File: src/rtl/rx_fc_credit_manager_pkg.sv
// rtl/rx_fc_credit_manager_pkg.sv - shared FC widths, class and FSM types, round-robin helper
package rx_fc_credit_manager_pkg;

  localparam int FC_HDR_WIDTH  = 8;
  localparam int FC_DATA_WIDTH = 12;
  localparam int FC_NUM_TYPES  = 3;

  typedef enum logic [1:0] {
    FC_P   = 2'd0,
    FC_NP  = 2'd1,
    FC_CPL = 2'd2
  } FC_type_t;

  typedef enum logic [1:0] {
    ST_INIT = 2'd0,
    ST_IDLE = 2'd1,
    ST_SEND = 2'd2
  } fc_state_t;

  function automatic FC_type_t fc_next(input FC_type_t t);
    case (t)
      FC_P:    return FC_NP;
      FC_NP:   return FC_CPL;
      default: return FC_P;
    endcase
  endfunction

  // Search order starts just after the last-sent class; the last-sent class is tried last.
  function automatic FC_type_t fc_rr_pick(input logic [2:0] pend, input FC_type_t last);
    FC_type_t c1;
    FC_type_t c2;
    c1 = fc_next(last);
    c2 = fc_next(c1);
    if (pend[c1]) return c1;
    if (pend[c2]) return c2;
    return last;
  endfunction

endpackage

File: src/rtl/rx_fc_credit_manager_if.sv
// rtl/rx_fc_credit_manager_if.sv - RX TLP, release, FC update and overflow signal bundle
interface rx_fc_credit_manager_if;
  import rx_fc_credit_manager_pkg::*;

  logic                     rx_tlp_valid;
  FC_type_t                 rx_tlp_type;
  logic [FC_DATA_WIDTH-1:0] rx_tlp_data_cr;
  logic                     rel_valid;
  FC_type_t                 rel_type;
  logic [FC_DATA_WIDTH-1:0] rel_data_cr;
  logic                     fc_upd_valid;
  logic                     fc_upd_ready;
  FC_type_t                 fc_upd_type;
  logic [FC_HDR_WIDTH-1:0]  fc_upd_hdr;
  logic [FC_DATA_WIDTH-1:0] fc_upd_data;
  logic                     fc_overflow_err;
  FC_type_t                 fc_overflow_type;

  modport master (
    input  rx_tlp_valid, rx_tlp_type, rx_tlp_data_cr,
    input  rel_valid, rel_type, rel_data_cr,
    input  fc_upd_ready,
    output fc_upd_valid, fc_upd_type, fc_upd_hdr, fc_upd_data,
    output fc_overflow_err, fc_overflow_type
  );

  modport slave (
    output rx_tlp_valid, rx_tlp_type, rx_tlp_data_cr,
    output rel_valid, rel_type, rel_data_cr,
    output fc_upd_ready,
    input  fc_upd_valid, fc_upd_type, fc_upd_hdr, fc_upd_data,
    input  fc_overflow_err, fc_overflow_type
  );

endinterface

File: src/rtl/rx_fc_credit_manager_class_tracker.sv
// rtl/rx_fc_credit_manager_class_tracker.sv - alloc/rcvd counters and overflow detect for one FC class
module rx_fc_class_tracker
  import rx_fc_credit_manager_pkg::*;
#(
  parameter int HDR_INIT  = 0,
  parameter int DATA_INIT = 0
) (
  input  logic                     clk,
  input  logic                     arst,
  input  logic                     rx_hit,
  input  logic [FC_DATA_WIDTH-1:0] rx_data_cr,
  input  logic                     rel_hit,
  input  logic [FC_DATA_WIDTH-1:0] rel_data_cr,
  output logic [FC_HDR_WIDTH-1:0]  alloc_hdr,
  output logic [FC_DATA_WIDTH-1:0] alloc_data,
  output logic                     ovf,
  output logic                     pend_set
);

  localparam bit HDR_INF  = (HDR_INIT == 0);
  localparam bit DATA_INF = (DATA_INIT == 0);

  logic [FC_HDR_WIDTH-1:0]  alloc_hdr_q, rcvd_hdr_q, avail_hdr;
  logic [FC_DATA_WIDTH-1:0] alloc_data_q, rcvd_data_q, avail_data;
  logic                     hdr_ovf, data_ovf;

  // Availability is the modular distance, so wrapped counters still compare correctly.
  assign avail_hdr  = alloc_hdr_q - rcvd_hdr_q;
  assign avail_data = alloc_data_q - rcvd_data_q;

  assign hdr_ovf  = !HDR_INF  && rx_hit && (avail_hdr == '0);
  assign data_ovf = !DATA_INF && rx_hit && (rx_data_cr > avail_data);
  assign ovf      = hdr_ovf | data_ovf;

  assign pend_set   = rel_hit && !(HDR_INF && DATA_INF);
  assign alloc_hdr  = alloc_hdr_q;
  assign alloc_data = alloc_data_q;

  always_ff @(posedge clk) begin
    if (arst) begin
      alloc_hdr_q  <= HDR_INF  ? '0 : FC_HDR_WIDTH'(HDR_INIT);
      rcvd_hdr_q   <= '0;
      alloc_data_q <= DATA_INF ? '0 : FC_DATA_WIDTH'(DATA_INIT);
      rcvd_data_q  <= '0;
    end else begin
      if (!HDR_INF) begin
        if (rx_hit)  rcvd_hdr_q  <= rcvd_hdr_q + 1'b1;
        if (rel_hit) alloc_hdr_q <= alloc_hdr_q + 1'b1;
      end
      if (!DATA_INF) begin
        if (rx_hit)  rcvd_data_q  <= rcvd_data_q + rx_data_cr;
        if (rel_hit) alloc_data_q <= alloc_data_q + rel_data_cr;
      end
    end
  end

endmodule

File: src/rtl/rx_fc_credit_manager.sv
// rtl/rx_fc_credit_manager.sv - RX FC credit manager: update FSM, round-robin, refresh timer, outputs
module rx_fc_credit_manager
  import rx_fc_credit_manager_pkg::*;
#(
  parameter int P_HDR_INIT    = 32,
  parameter int P_DATA_INIT   = 256,
  parameter int NP_HDR_INIT   = 32,
  parameter int NP_DATA_INIT  = 32,
  parameter int CPL_HDR_INIT  = 0,
  parameter int CPL_DATA_INIT = 0,
  parameter int UPDATE_PERIOD = 4096
) (
  input  logic                  clk,
  input  logic                  arst,
  rx_fc_credit_manager_if.master bus
);

  localparam int TIMER_W = $clog2(UPDATE_PERIOD + 1);

  logic [FC_HDR_WIDTH-1:0]  alloc_hdr  [FC_NUM_TYPES];
  logic [FC_DATA_WIDTH-1:0] alloc_data [FC_NUM_TYPES];
  logic [2:0]               rx_hit, rel_hit, ovf, pend_set;

  fc_state_t                state_q, state_d;
  logic                     in_init_q;
  FC_type_t                 init_cls_q, last_q;
  logic [2:0]               pending_q, pending_d, clr;
  logic [TIMER_W-1:0]       timer_q;
  logic                     expire, hs, load;
  FC_type_t                 load_cls;

  logic                     upd_valid_q;
  FC_type_t                 upd_type_q;
  logic [FC_HDR_WIDTH-1:0]  upd_hdr_q;
  logic [FC_DATA_WIDTH-1:0] upd_data_q;
  logic                     ovf_err_q;
  FC_type_t                 ovf_type_q;

  assign rx_hit  = {bus.rx_tlp_valid && (bus.rx_tlp_type == FC_CPL),
                    bus.rx_tlp_valid && (bus.rx_tlp_type == FC_NP),
                    bus.rx_tlp_valid && (bus.rx_tlp_type == FC_P)};
  assign rel_hit = {bus.rel_valid && (bus.rel_type == FC_CPL),
                    bus.rel_valid && (bus.rel_type == FC_NP),
                    bus.rel_valid && (bus.rel_type == FC_P)};

  rx_fc_class_tracker #(.HDR_INIT(P_HDR_INIT), .DATA_INIT(P_DATA_INIT)) u_p (
    .clk(clk), .arst(arst),
    .rx_hit(rx_hit[0]), .rx_data_cr(bus.rx_tlp_data_cr),
    .rel_hit(rel_hit[0]), .rel_data_cr(bus.rel_data_cr),
    .alloc_hdr(alloc_hdr[0]), .alloc_data(alloc_data[0]),
    .ovf(ovf[0]), .pend_set(pend_set[0])
  );

  rx_fc_class_tracker #(.HDR_INIT(NP_HDR_INIT), .DATA_INIT(NP_DATA_INIT)) u_np (
    .clk(clk), .arst(arst),
    .rx_hit(rx_hit[1]), .rx_data_cr(bus.rx_tlp_data_cr),
    .rel_hit(rel_hit[1]), .rel_data_cr(bus.rel_data_cr),
    .alloc_hdr(alloc_hdr[1]), .alloc_data(alloc_data[1]),
    .ovf(ovf[1]), .pend_set(pend_set[1])
  );

  rx_fc_class_tracker #(.HDR_INIT(CPL_HDR_INIT), .DATA_INIT(CPL_DATA_INIT)) u_cpl (
    .clk(clk), .arst(arst),
    .rx_hit(rx_hit[2]), .rx_data_cr(bus.rx_tlp_data_cr),
    .rel_hit(rel_hit[2]), .rel_data_cr(bus.rel_data_cr),
    .alloc_hdr(alloc_hdr[2]), .alloc_data(alloc_data[2]),
    .ovf(ovf[2]), .pend_set(pend_set[2])
  );

  assign hs     = upd_valid_q && bus.fc_upd_ready;
  assign expire = (timer_q == TIMER_W'(UPDATE_PERIOD - 1));

  always_ff @(posedge clk) begin
    if (arst) state_q <= ST_INIT;
    else      state_q <= state_d;
  end

  always_comb begin
    state_d  = state_q;
    load     = 1'b0;
    load_cls = FC_P;
    case (state_q)
      ST_INIT: begin
        load     = 1'b1;
        load_cls = init_cls_q;
        state_d  = ST_SEND;
      end
      ST_IDLE: begin
        if (|pending_q) begin
          load     = 1'b1;
          load_cls = fc_rr_pick(pending_q, last_q);
          state_d  = ST_SEND;
        end
      end
      ST_SEND: begin
        if (hs) state_d = (in_init_q && (upd_type_q != FC_CPL)) ? ST_INIT : ST_IDLE;
      end
      default: state_d = ST_INIT;
    endcase
  end

  // A release landing on the capture cycle must survive the clear: set wins over clear.
  always_comb begin
    clr       = load ? (3'b001 << load_cls) : 3'b000;
    pending_d = (pending_q & ~clr) | pend_set | {3{expire}};
  end

  always_ff @(posedge clk) begin
    if (arst) begin
      in_init_q   <= 1'b1;
      init_cls_q  <= FC_P;
      last_q      <= FC_CPL;
      pending_q   <= 3'b000;
      timer_q     <= '0;
      upd_valid_q <= 1'b0;
      upd_type_q  <= FC_P;
      upd_hdr_q   <= '0;
      upd_data_q  <= '0;
      ovf_err_q   <= 1'b0;
      ovf_type_q  <= FC_P;
    end else begin
      pending_q <= pending_d;
      timer_q   <= (hs || expire) ? '0 : timer_q + 1'b1;
      if (hs) begin
        last_q <= upd_type_q;
        if (in_init_q) begin
          init_cls_q <= fc_next(init_cls_q);
          in_init_q  <= (upd_type_q != FC_CPL);
        end
      end
      if (load) begin
        upd_valid_q <= 1'b1;
        upd_type_q  <= load_cls;
        upd_hdr_q   <= alloc_hdr[load_cls];
        upd_data_q  <= alloc_data[load_cls];
      end else if (hs) begin
        upd_valid_q <= 1'b0;
      end
      ovf_err_q  <= |ovf;
      ovf_type_q <= ovf[2] ? FC_CPL : (ovf[1] ? FC_NP : FC_P);
    end
  end

  assign bus.fc_upd_valid     = upd_valid_q;
  assign bus.fc_upd_type      = upd_type_q;
  assign bus.fc_upd_hdr       = upd_hdr_q;
  assign bus.fc_upd_data      = upd_data_q;
  assign bus.fc_overflow_err  = ovf_err_q;
  assign bus.fc_overflow_type = ovf_type_q;

endmodule

File: src/flat_wrapper.sv
// flat-port wrapper written by rule: the top's interface ports become plain ports
module rx_fc_credit_manager_flat import rx_fc_credit_manager_pkg::*;
#(
  parameter int P_HDR_INIT    = 32,
  parameter int P_DATA_INIT   = 256,
  parameter int NP_HDR_INIT   = 32,
  parameter int NP_DATA_INIT  = 32,
  parameter int CPL_HDR_INIT  = 0,
  parameter int CPL_DATA_INIT = 0,
  parameter int UPDATE_PERIOD = 4096
)
  (clk, arst, bus_rx_tlp_valid, bus_rx_tlp_type, bus_rx_tlp_data_cr, bus_rel_valid, bus_rel_type, bus_rel_data_cr, bus_fc_upd_ready, bus_fc_upd_valid, bus_fc_upd_type, bus_fc_upd_hdr, bus_fc_upd_data, bus_fc_overflow_err, bus_fc_overflow_type);
  rx_fc_credit_manager_if bus_i ();
  input  logic clk;
  input  logic arst;
  input wire logic [$bits(bus_i.rx_tlp_valid)-1:0] bus_rx_tlp_valid;
  input wire logic [$bits(bus_i.rx_tlp_type)-1:0] bus_rx_tlp_type;
  input wire logic [$bits(bus_i.rx_tlp_data_cr)-1:0] bus_rx_tlp_data_cr;
  input wire logic [$bits(bus_i.rel_valid)-1:0] bus_rel_valid;
  input wire logic [$bits(bus_i.rel_type)-1:0] bus_rel_type;
  input wire logic [$bits(bus_i.rel_data_cr)-1:0] bus_rel_data_cr;
  input wire logic [$bits(bus_i.fc_upd_ready)-1:0] bus_fc_upd_ready;
  output wire logic [$bits(bus_i.fc_upd_valid)-1:0] bus_fc_upd_valid;
  output wire logic [$bits(bus_i.fc_upd_type)-1:0] bus_fc_upd_type;
  output wire logic [$bits(bus_i.fc_upd_hdr)-1:0] bus_fc_upd_hdr;
  output wire logic [$bits(bus_i.fc_upd_data)-1:0] bus_fc_upd_data;
  output wire logic [$bits(bus_i.fc_overflow_err)-1:0] bus_fc_overflow_err;
  output wire logic [$bits(bus_i.fc_overflow_type)-1:0] bus_fc_overflow_type;
  assign bus_i.rx_tlp_valid = bus_rx_tlp_valid;
  assign bus_i.rx_tlp_type = bus_rx_tlp_type;
  assign bus_i.rx_tlp_data_cr = bus_rx_tlp_data_cr;
  assign bus_i.rel_valid = bus_rel_valid;
  assign bus_i.rel_type = bus_rel_type;
  assign bus_i.rel_data_cr = bus_rel_data_cr;
  assign bus_i.fc_upd_ready = bus_fc_upd_ready;
  assign bus_fc_upd_valid = bus_i.fc_upd_valid;
  assign bus_fc_upd_type = bus_i.fc_upd_type;
  assign bus_fc_upd_hdr = bus_i.fc_upd_hdr;
  assign bus_fc_upd_data = bus_i.fc_upd_data;
  assign bus_fc_overflow_err = bus_i.fc_overflow_err;
  assign bus_fc_overflow_type = bus_i.fc_overflow_type;
  rx_fc_credit_manager #(.P_HDR_INIT(P_HDR_INIT), .P_DATA_INIT(P_DATA_INIT), .NP_HDR_INIT(NP_HDR_INIT), .NP_DATA_INIT(NP_DATA_INIT), .CPL_HDR_INIT(CPL_HDR_INIT), .CPL_DATA_INIT(CPL_DATA_INIT), .UPDATE_PERIOD(UPDATE_PERIOD)) u_core (.clk(clk), .arst(arst), .bus(bus_i));
endmodule
File: config.mk
export PLATFORM = ihp-sg13g2
export DESIGN_NAME = rx_fc_credit_manager_flat
export DESIGN_NICKNAME = d
export VERILOG_FILES = /design/src/rtl/rx_fc_credit_manager_pkg.sv /design/src/rtl/rx_fc_credit_manager_if.sv /design/src/rtl/rx_fc_credit_manager_class_tracker.sv /design/src/rtl/rx_fc_credit_manager.sv /design/src/flat_wrapper.sv
export SDC_FILE = /design/constraint.sdc
export NUM_CORES = 1
export LEC_CHECK = 0
export BUFFER_PORTS_ARGS = -buffer_cell sg13g2_buf_1
export CORE_MARGIN = 17
export CORE_UTILIZATION = 40
export DETAILED_ROUTE_END_ITERATION = 16
export PLACE_DENSITY = 0.58
export SYNTH_ARGS = -nofsm -noshare
export SYNTH_HDL_FRONTEND = slang
export SYNTH_SLANG_ARGS = --single-unit
File: constraint.sdc
create_clock -name clk -period 2.02 [get_ports clk]
set_input_delay 0.101 -clock clk [delete_from_list [all_inputs] [get_ports clk]]
set_output_delay 0.101 -clock clk [all_outputs]
set_load 0.02 [all_outputs]
==> results.cfg, run 1 <==
[run_status]
outcome = finished with violations
violations = fanout limit, setup timing

[sta]
hold_viol_final = 0
rsz0062_at_grt = true
worst_slew_pin_slew_ns = 0.361
skew_ns = 0.00820
max_slew_margin_pct = 85.6
finalCritPeriodShare_pct = 105
worst_slack_ns = -0.0972
slew_violations = 0
whs_ns = 0.0669
setup_tns_ns = -0.483
max_freq_ghz = 0.472
layout_min_cycle_time_ns = 2.12
fanout_violations = 1
setup_viol = 8

[clock_network]
cts_tree = done
root_buffer = buf_8
ctsHtreeMaxLevel = 5
clock_path_buffers = 3
clkTransAtPathRegs_ns = 0.03
cts_sinks = 128
clk_latency_ns = 0.37
numCtsBuffers = 49

[worst_setup_path]
worstSetupStartpointType = flip-flop
cp_max_fo = 4
cp-end-kind = flip-flop
cp_top_family = compound AO/OA/AOI/OAI gates
path_class = reg -> reg
critPathSlowestCell = or4_1
cp.arrival_ns = 2.36
worstPathCellList = buf_2 > nor2_1 > nor3_2 > nor3_2 > o21ai_1 > a221oi_1 > or4_1 > a221oi_1 > o21ai_1 > o21ai_1 > a21oi_2 > or4_1 > a21o_1 > a21oi_1
slowest_delay_ns = 0.26
path_common_cell = o21ai_1
required_ns = 2.26
crit_buf_inv = 1

[global_route]
grt_pass1_wl_mm = 53.7
first_global_vias = 8509
grt_use_total_pct = 7.89
grt_overflow = 0
antenna_found_initial = 0
grt_start_max_net_pins = 17

[power_and_ir_drop]
combPwrFrac_pct = 10.6
sw_frac_of_total_pct = 19.4
peakVddDrop_mv = 11.9
power.internal_mw = 6.20
powerDensity_nw_per_um2 = 375
p_leak_nw = 1360
pwr-share-clk_pct = 43.1
power_frac_seq_pct = 46.3
p_switching_mw = 1.50

[place]
io_buffers = 57
gp_congestion = 0.472
dp_hpwl_mm = 25.7
dpl-instance-area_sq_um = 18300
pre_cts_ws_ns = -0.128

[drt]
routed-wl-metal4_um = 626
metal3_wirelength_mm = 14.4
wl_metal2_mm = 18.7
vias_per_cell = 5.48
wl_mm = 33.7
post_drt_wl_per_cell_um = 21.9
drt.antenna.violating_nets = 0
drtPass1Iterations = 4
drt_iter0_markers = 340
drc = 0
num_vias = 8461

[die]
start_util_pct = 40.9
die-area_sq_um = 56800
dieWidth_um = 238
num_io_pins = 59
floorplan.rows = 53
core-area_sq_um = 40900
die_h_um = 238
tap_cells = 0

[yosys]
synthFlopType = dfrbpq_1
yosysUniqueCellTypes = 35
synth_simple_gate_area_share_pct = 26.4
synthesis.area_sq_um = 16700
synth_comb_area_leader = simple AND/OR/NAND/NOR gates
synth-seq-area-share_pct = 37.5
synth.avg_cell_area_sq_um = 14.0
synth_xor_xnor_area_share_pct = 13.3
syn_inst = 1197
synth_mux_area_share_pct = 1.63
synth-compound-area-share_pct = 13.8
yosys_warnings = 1
ys_ff_latch = 128

[job]
drv_cap = 0

[finish]
drive_above_1_share_pct = 8.62
diodes = 0
fin_area_sq_um = 20600
n_fill_cell = 2455
nets = 1578
syn2layout_area_growth_pct = 23.1

[hold_path]
min_path_type = in -> reg
## metal layers
metal   global-route usage, %  part of all wire, %
Metal2                   19.9                   55
Metal3                   12.5                   43
Metal4                      0                  1.9
Metal5                      0                    0
## worst paths after layout
check | startpoint | to | slack, ns | depth (start not counted)
setup / recovery | u_core.u_np.alloc_data[2] | u_core.u_np.alloc_data[11] | -0.1 | 14
hold / removal | arst | u_core.timer_q[10] | 0.07 | 3
setup reg to reg | u_core.u_np.alloc_data[2] | u_core.u_np.alloc_data[11] | -0.1 | 14
hold reg to reg | u_core.timer_q[12] | u_core.timer_q[12] | 0.27 | 1
## power by group through the flow
stage                     logic (mW)  registers [mW]  clock network, mW
after global routing           0.913            3.57               3.50
after global placement         0.735            3.58                  0
after floorplan                0.577            3.57                  0
final                          0.817            3.56               3.32
after CTS                      0.785            3.56               3.36
after detailed placement       0.744            3.59                  0
## Yosys cell counts (31+ instances only)
| cell | number | area share (%) |
|---|---|---|
| o21ai_1 | 79 | 4.3 |
| xor2_1 | 38 | 3.3 |
| buf_1 | 75 | 3.3 |
| nor2_1 | 198 | 8.6 |
| a21oi_1 | 66 | 3.6 |
| xnor2_1 | 115 | 10 |
| dfrbpq_1 | 128 | 38 |
| nand2b_1 | 31 | 1.7 |
| nor2b_1 | 31 | 1.7 |
| inv_1 | 56 | 1.8 |
| nand2_1 | 88 | 3.8 |
| nand3_1 | 40 | 2.2 |
## worst min-delay path: cells and delay by family
kind,cells,cell delay (ns)
simple gates,2,0.18
buf+inv,1,0.11
## what timing repair did
action                                 in CTS  in global routing
endpoints found under the hold margin       3                  0
setup buffers                              50                 34
setup endpoints to repair                  10                 23
resized for setup                          28                 42
hold buffers                                1                  0
pin swaps                                  45                 56
## layout make-up
| class | instances | area, sq um | share of cell area, % |
|---|---|---|---|
| multi-input cells | 912 | 9440 | 45.9 |
| flip-flops and latches | 128 | 6290 | 30.6 |
| tie cells | 129 | 936 | 4.55 |
| inverters | 56 | 305 | 1.48 |
| repair buffers | 269 | 2080 | 10.1 |
| clock buffers | 49 | 1500 | 7.32 |
## kinds of logic (layout without fill, tap and decap cells)
logic type | Yosys count | after routing
and+or+nand+nor | 521 | 521
AOI/OAI and AO/OA | 223 | 223
buffers and inverters | 155 | 374
xor gates and xnor gates | 153 | 153
DFF | 128 | 128
muxes | 15 | 15
other | 2 | 129
## state kept, by name (all words and copies together), names as in the netlist, 8 cells and up
signal and count:
u_core.bus.fc_upd_data 12, u_core.bus.fc_upd_hdr 8, u_core.timer_q 13, u_core.u_np.alloc_data 12
u_core.u_np.alloc_hdr 8, u_core.u_np.rcvd_data_q 12, u_core.u_np.rcvd_hdr_q 8, u_core.u_p.alloc_data 12
u_core.u_p.alloc_hdr 8, u_core.u_p.rcvd_data_q 12, u_core.u_p.rcvd_hdr_q 8
## placed cells by master, fill, tap and decap left out, types with 40 or more instances in the layout
master / synthesis / layout
dfrbpq_1: 128 / 120
o21ai_1: 79 / 79
inv_1: 56 / 56
xnor2_1: 115 / 115
nor2_1: 198 / 191
a21oi_1: 66 / 56
nand2_1: 88 / 84
nand3_1: 40 / 40
buf_1: 75 / 242
tiehi: 1 / 128
## metrics by stage
stage / cells / power (mW) / util, %
3_5_place_dp: 1434 / 4.33 / 44.7
3_3_place_gp: 1434 / 4.32 / 44.7
4_1_cts: 1534 / 7.71 / 49.7
2_1_floorplan: 1324 / 4.14 / -
5_1_grt: 1543 / 7.98 / 50.3
6_report: 1543 / 7.70 / 50.3
No activity file was read; power rests on OpenSTA's default activity.
==> inputs of run 2 (changes only) <==
--- a/config.mk
+++ b/config.mk
@@ -10,6 +10,8 @@
 export CORE_UTILIZATION = 40
 export DETAILED_ROUTE_END_ITERATION = 16
 export PLACE_DENSITY = 0.58
+export SETUP_SLACK_MARGIN = 0.1
+export SKIP_CTS_REPAIR_TIMING = 1
 export SYNTH_ARGS = -nofsm -noshare
 export SYNTH_HDL_FRONTEND = slang
 export SYNTH_SLANG_ARGS = --single-unit
==> results.cfg, run 2 (synthesized netlist as in run 1, its figures left out) <==
[drt]
drt.antenna.violating_nets = 0
wl_mm = 33.1
num_vias = 8362
wl_metal2_mm = 18.1
post_drt_wl_per_cell_um = 21.8
drt_iter0_markers = 404
vias_per_cell = 5.51
drtPass1Iterations = 4
drc = 0
metal3_wirelength_mm = 14.3
routed-wl-metal4_um = 717

[global_route]
grt_use_total_pct = 7.65
grt_pass1_wl_mm = 51.9
antenna_found_initial = 0
grt_start_max_net_pins = 17
first_global_vias = 8255
grt_overflow = 0

[power_and_ir_drop]
pwr-share-clk_pct = 43.4
p_switching_mw = 1.50
sw_frac_of_total_pct = 19.5
p_leak_nw = 1370
fin_total_pwr_mw = 7.69
powerDensity_nw_per_um2 = 379
power_frac_seq_pct = 46.3
peakVddDrop_mv = 11.0
combPwrFrac_pct = 10.3
power.internal_mw = 6.19

[worst_setup_path]
cp.arrival_ns = 2.45
r2r_end = u_core.u_np.alloc_data[1]
path_class = reg -> reg
worstSetupStartpointType = flip-flop
cp_max_fo = 4
cp-end-kind = flip-flop
critPathLaunch = u_core.u_np.alloc_data[0]
required_ns = 2.27
r2r-start = u_core.u_np.alloc_data[0]
r2r_slack_ns = -0.19
r2r_cells = 27

[sta]
hold_viol_final = 0
max_freq_ghz = 0.453
whs_ns = 0.0612
max_slew_margin_pct = 84.6
skew_ns = 0.00554
worst_slew_pin_slew_ns = 0.387
rsz0062_at_grt = true
worst_slack_ns = -0.186
slew_violations = 0
finalCritPeriodShare_pct = 109
setup_viol = 6
fanout_violations = 1
layout_min_cycle_time_ns = 2.21

[clock_network]
cts_sinks = 128
ctsHtreeMaxLevel = 5
cts_tree = done
numCtsBuffers = 49
clock_path_buffers = 3
clk_latency_ns = 0.37
clkTransAtPathRegs_ns = 0.03
root_buffer = buf_8

[die]
core-area_sq_um = 40900
start_util_pct = 40.9
num_io_pins = 59
dieWidth_um = 238
die-area_sq_um = 56800
floorplan.rows = 53
die_h_um = 238
tap_cells = 0

[hold_path]
min_from = bus_rx_tlp_data_cr[11]
whs_endpoint = u_core.bus.fc_overflow_type[0]
min_path_type = in -> reg
holdPathStages = 4

[run_status]
violations = fanout limit, setup timing
outcome = finished with violations

[finish]
largest_reg_flops = 13
layout_common_cells = buf_1 (225), nor2_1 (191), tiehi (128), dfrbpq_1 (118), xnor2_1 (115)
largest-register = u_core.timer_q
layoutNonFillerInstCount = 1518
diodes = 0
final_common_cell = buf_1
nets = 1553
drive_above_1_share_pct = 7.58
n_fill_cell = 2486
syn2layout_area_growth_pct = 21.6

[place]
io_buffers = 57
gp_congestion = 0.478
dp_hpwl_mm = 25.6
place_inst = 1424
pre_cts_ws_ns = -0.116

[job]
drv_cap = 0
==> run 2: worst max path at each step <==
stage / end / slack (ns) / depth (start not counted)
2_1_floorplan: u_core.u_np.rcvd_data_q[11] / 0.10 / 14
3_3_place_gp: u_core.u_np.alloc_data[11] / -0.07 / 14
3_5_place_dp: u_core.u_np.alloc_data[11] / -0.12 / 14
4_1_cts: u_core.u_np.alloc_data[11] / -0.13 / 14
5_1_grt: u_core.u_np.alloc_data[1] / -0.33 / 27
6_report: u_core.u_np.alloc_data[1] / -0.19 / 27
==> run 2: per-layer routing <==
metal   GRT usage (%)  up-vias  share of wire, %
Metal5              0        -                 0
Metal4        0.00767        0               2.2
Metal3           12.0      121                43
Metal2           19.4     3647                55
Metal1              -     4594                 -
==> run 2: stage by stage <==
stage               TNS, ns  instance area [sq um]  util (%)
floorplan                 0                  17600         -
CTS                  -0.372                  19700      48.2
finish               -0.287                  20300      49.7
global route          -2.11                  20300      49.7
detailed placement   -0.305                  18200      44.5
global placement     -0.142                  18200      44.5
==> run 2: layout make-up <==
cell class	instances	area (sq um)	share of cell area, %
multi-input cells	912	9380	46.2
flip-flops and latches	128	6290	31.0
repair buffers	244	1890	9.29
clock buffers	49	1500	7.41
tie cells	129	936	4.61
inverters	56	305	1.50
==> run 2: power groups by stage <==
stage	clock network, mW	registers [mW]	logic [mW]
6_report	3.34	3.56	0.794
5_1_grt	3.53	3.57	0.890
4_1_cts	3.40	3.56	0.740
3_5_place_dp	0	3.59	0.736
3_3_place_gp	0	3.59	0.724
2_1_floorplan	0	3.57	0.577
==> run 2: critical path, cell delays in order (launching register included) <==
cell,delay (ns)
dfrbpq_2,0.19
buf_8,0.08
buf_1,0.06
buf_1,0.07
buf_1,0.07
buf_1,0.06
buf_1,0.06
buf_1,0.07
buf_1,0.07
buf_1,0.07
buf_1,0.06
buf_1,0.06
buf_1,0.07
buf_1,0.07
buf_1,0.07
buf_1,0.06
buf_1,0.07
buf_1,0.08
buf_1,0.08
buf_1,0.07
buf_1,0.06
buf_1,0.07
buf_1,0.08
nand2_1,0.06
xor2_1,0.10
nor2_1,0.08
xnor2_1,0.10
nor2_1,0.04
